### src/rtl/inst_fetch_unit_pkg.sv
// rtl/inst_fetch_unit_pkg.sv - shared fetch-stage state encoding, NOP and instruction memory window
package inst_fetch_unit_pkg;

   typedef enum logic [1:0] {
      IF_IDLE  = 2'd0,
      IF_REQ   = 2'd1,
      IF_VALID = 2'd2,
      IF_HALT  = 2'd3
   } if_state_e;

   localparam logic [31:0] IF_NOP = 32'h00000013;

   // Window shared with the PC range limits
   localparam logic [31:0] IF_IMEM_BASE = 32'h01000000;
   localparam logic [31:0] IF_IMEM_LAST = 32'h01000FFC;

   localparam int unsigned IF_CTR_W = 8;

endpackage

### src/rtl/inst_fetch_unit_if.sv
// rtl/inst_fetch_unit_if.sv - fetch request, instruction memory and decoder handshake bundle
interface inst_fetch_unit_if;

   logic        fetch_req;
   logic [31:0] pc_addr;
   logic        mem_req;
   logic [31:0] mem_addr;
   logic        mem_ack;
   logic [31:0] mem_rdata;
   logic [31:0] inst;
   logic        inst_valid;
   logic        inst_ack;
   logic        busy;
   logic        HALT_if;

   modport master (
      input  fetch_req, pc_addr, mem_ack, mem_rdata, inst_ack,
      output mem_req, mem_addr, inst, inst_valid, busy, HALT_if
   );

   modport slave (
      output fetch_req, pc_addr, mem_ack, mem_rdata, inst_ack,
      input  mem_req, mem_addr, inst, inst_valid, busy, HALT_if
   );

endinterface

### src/rtl/inst_fetch_unit_timeout_ctr.sv
// rtl/inst_fetch_unit_timeout_ctr.sv - 8-bit memory wait counter with terminal-count flag
module if_timeout_ctr
   import inst_fetch_unit_pkg::*;
#(
   parameter int unsigned TIMEOUT = 16
) (
   input  logic clk,
   input  logic rst,
   input  logic clr,
   input  logic en,
   output logic tc
);

   // tc marks the wait cycle whose expiry brings the count up to TIMEOUT
   localparam logic [IF_CTR_W-1:0] TC_VAL = IF_CTR_W'(TIMEOUT - 1);

   logic [IF_CTR_W-1:0] count;

   always_ff @(posedge clk or negedge rst) begin
      if (!rst) begin
         count <= '0;
      end else if (clr) begin
         count <= '0;
      end else if (en && !tc) begin
         count <= count + 1'b1;
      end
   end

   assign tc = (count == TC_VAL);

endmodule

### src/rtl/inst_fetch_unit.sv
// rtl/inst_fetch_unit.sv - single-outstanding instruction fetch with sticky fault; option IF_RANGE_CHECK_EN
module inst_fetch_unit
   import inst_fetch_unit_pkg::*;
#(
   parameter logic [31:0] IMEM_BASE = IF_IMEM_BASE,
   parameter logic [31:0] IMEM_LAST = IF_IMEM_LAST,
   parameter int unsigned TIMEOUT   = 16
) (
   input logic               clk,
   input logic               rst,
   inst_fetch_unit_if.master bus
);

   if_state_e   state;
   if_state_e   state_nxt;
   logic        accept;
   logic        addr_ok;
   logic        range_ok;
   logic        ctr_clr;
   logic        ctr_en;
   logic        tc;
   logic [31:0] mem_addr_q;
   logic [31:0] inst_q;

`ifdef IF_RANGE_CHECK_EN
   assign range_ok = (bus.pc_addr >= IMEM_BASE) && (bus.pc_addr <= IMEM_LAST);
`else
   // Without range checking only an inverted (empty) window rejects addresses
   assign range_ok = (IMEM_LAST >= IMEM_BASE);
`endif

   assign addr_ok = (bus.pc_addr[1:0] == 2'b00) && range_ok;
   assign ctr_clr = accept && addr_ok;
   assign ctr_en  = (state == IF_REQ) && !bus.mem_ack;

   if_timeout_ctr #(
      .TIMEOUT (TIMEOUT)
   ) u_timeout_ctr (
      .clk (clk),
      .rst (rst),
      .clr (ctr_clr),
      .en  (ctr_en),
      .tc  (tc)
   );

   always_ff @(posedge clk or negedge rst) begin
      if (!rst) begin
         state <= IF_IDLE;
      end else begin
         state <= state_nxt;
      end
   end

   always_comb begin
      state_nxt = state;
      accept    = 1'b0;
      case (state)
         IF_IDLE: begin
            accept = bus.fetch_req;
         end
         IF_REQ: begin
            if (bus.mem_ack) begin
               state_nxt = IF_VALID;
            end else if (tc) begin
               state_nxt = IF_HALT;
            end
         end
         IF_VALID: begin
            if (bus.inst_ack) begin
               accept    = bus.fetch_req;
               state_nxt = IF_IDLE;
            end
         end
         default: begin
            state_nxt = IF_HALT;
         end
      endcase
      if (accept) begin
         state_nxt = addr_ok ? IF_REQ : IF_HALT;
      end
   end

   always_ff @(posedge clk or negedge rst) begin
      if (!rst) begin
         mem_addr_q <= IMEM_BASE;
         inst_q     <= IF_NOP;
      end else begin
         if (accept && addr_ok) begin
            mem_addr_q <= bus.pc_addr;
         end
         if ((state == IF_REQ) && bus.mem_ack) begin
            inst_q <= bus.mem_rdata;
         end
      end
   end

   always_comb begin
      bus.mem_req    = (state == IF_REQ);
      bus.busy       = (state == IF_REQ);
      bus.inst_valid = (state == IF_VALID);
      bus.HALT_if    = (state == IF_HALT);
      bus.mem_addr   = mem_addr_q;
      bus.inst       = inst_q;
   end

endmodule

### src/flat_wrapper.sv
// flat-port wrapper written by rule: the top's interface ports become plain ports
module inst_fetch_unit_flat import inst_fetch_unit_pkg::*;
#(
   parameter logic [31:0] IMEM_BASE = IF_IMEM_BASE,
   parameter logic [31:0] IMEM_LAST = IF_IMEM_LAST,
   parameter int unsigned TIMEOUT   = 16
)
  (clk, rst, bus_fetch_req, bus_pc_addr, bus_mem_ack, bus_mem_rdata, bus_inst_ack, bus_mem_req, bus_mem_addr, bus_inst, bus_inst_valid, bus_busy, bus_HALT_if);
  inst_fetch_unit_if bus_i ();
  input logic clk;
  input logic rst;
  input wire logic [$bits(bus_i.fetch_req)-1:0] bus_fetch_req;
  input wire logic [$bits(bus_i.pc_addr)-1:0] bus_pc_addr;
  input wire logic [$bits(bus_i.mem_ack)-1:0] bus_mem_ack;
  input wire logic [$bits(bus_i.mem_rdata)-1:0] bus_mem_rdata;
  input wire logic [$bits(bus_i.inst_ack)-1:0] bus_inst_ack;
  output wire logic [$bits(bus_i.mem_req)-1:0] bus_mem_req;
  output wire logic [$bits(bus_i.mem_addr)-1:0] bus_mem_addr;
  output wire logic [$bits(bus_i.inst)-1:0] bus_inst;
  output wire logic [$bits(bus_i.inst_valid)-1:0] bus_inst_valid;
  output wire logic [$bits(bus_i.busy)-1:0] bus_busy;
  output wire logic [$bits(bus_i.HALT_if)-1:0] bus_HALT_if;
  assign bus_i.fetch_req = bus_fetch_req;
  assign bus_i.pc_addr = bus_pc_addr;
  assign bus_i.mem_ack = bus_mem_ack;
  assign bus_i.mem_rdata = bus_mem_rdata;
  assign bus_i.inst_ack = bus_inst_ack;
  assign bus_mem_req = bus_i.mem_req;
  assign bus_mem_addr = bus_i.mem_addr;
  assign bus_inst = bus_i.inst;
  assign bus_inst_valid = bus_i.inst_valid;
  assign bus_busy = bus_i.busy;
  assign bus_HALT_if = bus_i.HALT_if;
  inst_fetch_unit #(.IMEM_BASE(IMEM_BASE), .IMEM_LAST(IMEM_LAST), .TIMEOUT(TIMEOUT)) u_core (.clk(clk), .rst(rst), .bus(bus_i));
endmodule
### config.mk
export PLATFORM = asap7
export DESIGN_NAME = inst_fetch_unit_flat
export DESIGN_NICKNAME = d
export VERILOG_FILES = /design/src/rtl/inst_fetch_unit_pkg.sv /design/src/rtl/inst_fetch_unit_if.sv /design/src/rtl/inst_fetch_unit_timeout_ctr.sv /design/src/rtl/inst_fetch_unit.sv /design/src/flat_wrapper.sv
export SDC_FILE = /design/constraint.sdc
export NUM_CORES = 1
export LEC_CHECK = 0
export BUFFER_PORTS_ARGS = -buffer_cell BUFx2_ASAP7_75t_R
export CORE_MARGIN = 0.75
export CORE_UTILIZATION = 55
export CORNER = BC
export CTS_CLUSTER_DIAMETER = 25
export DETAILED_ROUTE_END_ITERATION = 7
export MAX_ROUTING_LAYER = M5
export PLACE_DENSITY = 0.87
export SLEW_MARGIN = 15
export SYNTH_ARGS = -nofsm -noshare
export SYNTH_HDL_FRONTEND = slang
export SYNTH_SLANG_ARGS = --single-unit
### constraint.sdc
# times in ps, capacitances in fF
create_clock -name clk -period 550 [get_ports clk]
set_input_delay 82.5 -clock clk [delete_from_list [all_inputs] [get_ports clk]]
set_output_delay 82.5 -clock clk [all_outputs]
set_load 5 [all_outputs]
==> out/results.ini, run 1 <==
[pwr]
ir_worst_vdd_mv=4.43
leakagePower_nw=27.5
p_per_area_nw_per_um2=15400

[cts]
cts_sinks=74
cts-root-buf=BUFx2
clk_latency_ps=46
postCtsResizedCells=0
hold_buffers=0
h-tree-depth=3
post-cts-setup-buffers=0
cts_tree=built
path_clk_slew_ps=26
numCtsBuffers=9
cts_buffer_depth=2

[die]
die_x_um=10.9
coreArea_um2=85.8
die_area_um2=118
die_height_um=10.9
start_util=0.561
placementRows=34
io-pin-count=137

[logic_synthesis]
synth_top_area_frac=0.583
avgSynthCellArea_um2=0.144
ys_seq_elements=74
synth.area.top_cells=DFFASRHQNx1, AO21x1, INVx1, AND2x2, NOR2x1
netlist_instances=333
synth_cell_types=25
synth_warnings=1
ys_seq_area_frac=0.583
mappedNetlistArea_um2=48.1
synth_area_leader_cell=DFFASRHQNx1

[timing]
slew_violations=0
rsz0062_at_grt=no
post-route-period-util=0.484
finClkSkew_ps=4.41
fin_crit_ps=266
tightest_slew_ps=220
fmax_ghz=3.76
relSlewSlack=0.314
final_hold_viol_count=0
tns_ps=0
setup_viol=0

[finish]
syn_to_final_growth_pct=31.3
most-common-layout-cells=BUFx2, DFFASRHQNx1, TIEHIx1
antenna_cells=0
final_area_um2=63.2
fin_nets=606
drive_gt1_frac=0.362
final_common_cell=BUFx2
final.fill_count=467

[route]
wl_per_cell_um=1.54
drt-m2-wl_um=344
routed_wirelength_um=941
viasPerCell=5.70
vias=3478
drt-pass1-iter-count=3
route.m3.wl_um=433
drtIter0Drc=110
post-route-drc-count=0
antenna_left=0
wl_m4_um=101

[worst_setup_path]
crit_fanout=7
crit_arrival_ps=184
required_ps=468
crit_path_end_kind=output pin
worst_setup_path_start_kind=register
path_class=reg2out

[min_path]
hold_path.class=reg2reg

[outcome]
outcome=finished clean

[placed_design]
place_hpwl_um=712
gp_congestion=0.604
portBuffers=136
placed_cell_area_um2=61.9

[global_route]
grt_max_degree=66
track_usage=0.130
overflow=0
grt_pass1_wl_mm=1.56
first_global_vias=3458

[job]
maxCapViolCount=0

-- through the flow --
stage,power [mW],util,std cells,worst slack [ps],hold WS (ps)
final,0.974,0.736,610,284,43.0
after global routing,1.01,0.736,610,277,41.3
after CTS,0.977,0.736,610,284,42.2
after detailed placement,0.871,0.721,594,273,42.2
after global placement,0.863,0.721,594,277,41.2
after floorplan,0.740,-,406,338,39.7
-- kinds of logic after synthesis --
family,share of synthesized area
compound gates,0.144
other cells,0.000909
buf+inv,0.0964
flops,0.583
xor+xnor,0.00333
simple gates,0.173
-- cell usage after synthesis (all sizes together) --
cell type  count
AND2          35
AND3           4
AND4           3
AO21          65
AO32           1
AOI21          4
AOI211         1
BUF           17
DFFASRHQN     74
INV           73
NAND2          1
NAND3          1
NOR2          35
NOR3           1
OA211          1
OAI21          3
OR2            3
OR3            7
OR4            1
OR5            1
TIEHI          1
XOR2           1
-- sequential cells by signal, indices dropped and copies added, names as in the netlist --
name and flops:
u_core.bus.inst 32, u_core.bus.mem_addr 32, u_core.state 2, u_core.u_timeout_ctr.count 8
-- report_power, final --
group	internal [mW]	switching, mW
Combinational	0.198	0.281
Sequential	0.321	0.0645
Clock	0.0390	0.0711
Total	0.558	0.416
-- path summary, 6_finish.rpt --
check / endpoint / from / slack (ps) / depth (start not counted)
setup / recovery: bus_busy / u_core.state[0] / 284 / 3
setup reg to reg: u_core.bus.inst[18] / u_core.state[0] / 288 / 4
hold reg to reg: u_core.u_timeout_ctr.count[4] / u_core.u_timeout_ctr.count[4] / 43 / 1
min in group asynchronous: u_core.bus.mem_addr[11] / rst / 56 / 1
hold / removal: u_core.u_timeout_ctr.count[4] / u_core.u_timeout_ctr.count[4] / 43 / 1
max in group asynchronous: u_core.bus.inst[0] / rst / 380 / 2
-- area by class of cell --
type	instances	area (µm²)	share of cell area
clock buffers	12	0.977	0.0155
clock inverters	4	0.321	0.00508
inverters	73	3.19	0.0506
multi-input cells	168	15.4	0.244
flip-flops and latches	74	28.1	0.444
well taps	68	1.98	0.0314
tie cells	74	3.24	0.0512
repair buffers	137	10.0	0.158
-- metal layers --
metal / part of all wire / vias to the layer above / GRT usage
M7: 0 / - / -
M6: 0 / 0 / -
M5: 0.065 / 0 / 0.0508
M4: 0.11 / 85 / 0.0301
M3: 0.46 / 269 / 0.189
M2: 0.37 / 1776 / 0.226
M1: - / 1348 / -
-- critical path, cell delays in order (launching register included) --
cell and delay, ps:
DFFASRHQNx1 61, INVx1 33, AND2x2 23, BUFx2 20
Power figures use the tool's default switching activity.
==> run 2, diff against run 1 <==
CORE_UTILIZATION = 51   (was 55)
PLACE_DENSITY = 0.82   (was 0.87)
clock period = 265 ps   (was 550 ps; I/O delays follow)
==> run 2 against run 1 <==
Net effect:
- final cell count increased by 3.3%
- utilization decreased by 2.6 points
- clock power increased by 140%
- largest cell class unchanged
- cell area increased by 2.8%
- critical path type unchanged
- count of clock-buffer cells in the layout increased by 1
- critical endpoint is now bus_mem_req
==> out/results.ini, run 2 (synthesis results as in run 1) <==
[pwr]
p_per_area_nw_per_um2=31600  ; +110%
ir_worst_vdd_mv=9.84  ; +120%
p_sw_mw=0.865  ; +110%
p_clk_frac=0.126  ; +0.013
sw_frac_of_total=0.421  ; -0.00639
seqPwrFrac=0.389  ; -0.006
p_int_mw=1.19  ; +110%
comb_power_share=0.484  ; -0.008
leakagePower_nw=29.1  ; +5.9%

[finish]
most-common-layout-cells=BUFx2, DFFASRHQNx1, TIEHIx1
final_area_um2=64.9  ; +2.8%
syn_to_final_growth_pct=34.9
final_common_cell=BUFx2
multi_input_area_um2=15.4  ; unchanged
drive_gt1_frac=0.382  ; +0.0205
layout.cells.non_filler=630  ; +3.3%
antenna_cells=0  ; unchanged
fin_nets=624  ; +3.0%
final.fill_count=444  ; -4.9%
seq_area_um2=28.1  ; unchanged

[die]
coreArea_um2=91.3  ; +6.5%
io-pin-count=137  ; unchanged
die_x_um=11.2  ; +3.3%
die_height_um=11.2  ; +3.3%
die_area_um2=126  ; +6.7%
start_util=0.527  ; -0.0343
placementRows=35  ; +2.9%

[worst_setup_path]
rrSetupSlack_ps=56  ; -232 ps
path_class=reg2out
crit_path_end_kind=output pin
rr_worst_depth=4  ; unchanged
reg2reg_to=u_core.bus.inst[12]
worst_setup_path_start_kind=register
crit_arrival_ps=179  ; -5 ps
required_ps=225  ; -242 ps
crit_fanout=7  ; unchanged
r2r_start=u_core.state[0]

[timing]
fmax_ghz=4.57
relSlewSlack=0.574  ; +0.260
slew_violations=0  ; unchanged
rsz0062_at_grt=no
final_hold_viol_count=0  ; unchanged
tightest_slew_ps=136  ; -83.1 ps
fin_crit_ps=219
post-route-period-util=0.826
setup_viol=0  ; unchanged
tns_ps=0  ; unchanged
finClkSkew_ps=3.87  ; -0.535 ps
whs_ps=2.58  ; -40.4 ps

[min_path]
hold_path.class=in2reg
whs_endpoint=u_core.bus.inst[23]
min_from=bus_mem_rdata[23]
holdPathStages=2  ; +1

[cts]
postCtsResizedCells=0  ; unchanged
h-tree-depth=3  ; unchanged
path_clk_slew_ps=29  ; +3 ps
cts_buffer_depth=2  ; unchanged
numCtsBuffers=9  ; unchanged
cts-root-buf=BUFx2
cts_tree=built
cts_sinks=74  ; unchanged
post-cts-setup-buffers=0  ; unchanged
clk_latency_ps=46  ; about the same

[route]
viasPerCell=5.69  ; -0.20%
vias=3585  ; +3.1%
wl_per_cell_um=1.50  ; -2.7%
drtIter0Drc=173  ; +57%
routed_wirelength_um=946  ; +0.53%
antenna_left=0  ; unchanged
drt-pass1-iter-count=3  ; unchanged
post-route-drc-count=0  ; unchanged

[global_route]
first_global_vias=3457  ; -0.029%
track_usage=0.122  ; -0.00822
grt_pass1_wl_mm=1.53  ; -2.4%
grt_max_degree=45  ; -32%
overflow=0  ; unchanged

[job]
maxCapViolCount=0  ; unchanged

[placed_design]
placed_cell_area_um2=62.7  ; +1.3%
dp_cells=604  ; +1.7%
portBuffers=136  ; unchanged
place_hpwl_um=740  ; +3.9%
gp_congestion=0.573  ; -5.1%

[outcome]
outcome=finished clean

run 2: worst max-delay path by stage:
stage                     slack [ps]                          start  cells after the start                             to
after global routing              37                u_core.state[0]                      3                    bus_mem_req
after global placement            66  u_core.u_timeout_ctr.count[0]                      4  u_core.u_timeout_ctr.count[5]
after detailed placement          62                u_core.state[0]                      5            u_core.bus.inst[31]
after CTS                         45                u_core.state[0]                      3                    bus_mem_req
after floorplan                   74  u_core.u_timeout_ctr.count[0]                      5  u_core.u_timeout_ctr.count[5]
final                             46                u_core.state[0]                      3                    bus_mem_req
run 2: through the flow:
| step | setup WS [ps] | power [mW] | util |
|---|---|---|---|
| global route | 37.4 | 2.12 | 0.711 |
| detailed placement | 62.2 | 1.81 | 0.686 |
| CTS | 44.5 | 2.06 | 0.703 |
| global placement | 65.6 | 1.79 | 0.686 |
| floorplan | 73.7 | 1.54 | - |
| finish | 46.1 | 2.05 | 0.711 |
run 2: critical path, stage by stage (launching register included):
cell	delay, ps
DFFASRHQNx1	59
INVx1	29
AND2x2	23
BUFx2	20
run 2: power by group through the flow:
stage / logic (mW) / clock network [mW] / registers [mW]
after global placement: 0.982 / 0 / 0.811
after CTS: 0.996 / 0.261 / 0.800
after global routing: 1.03 / 0.275 / 0.811
final: 0.995 / 0.260 / 0.800
after floorplan: 0.743 / 0 / 0.792
after detailed placement: 0.993 / 0 / 0.813
run 2: cell type report:
class,count,area share
clock buffer,13,0.0195
clock inverter,3,0.00382
inverter,73,0.0492
multi-input combinational,168,0.237
sequential,74,0.432
tap,70,0.0314
tie,74,0.0499
timing repair buffer,155,0.177
run 2: what timing repair did:
item                                    in CTS  in global routing
endpoints found under the hold margin        0                 10
endpoints found under the setup margin       0                  0
hold buffers                                 0                 10
run 2: per-layer routing:
metal  track usage  wire length, µm  share of wire
M7               -                0              0
M6               -                0              0
M5          0.0470               63          0.067
M4          0.0291              115           0.12
M3           0.173              430           0.45
M2           0.218              337           0.36
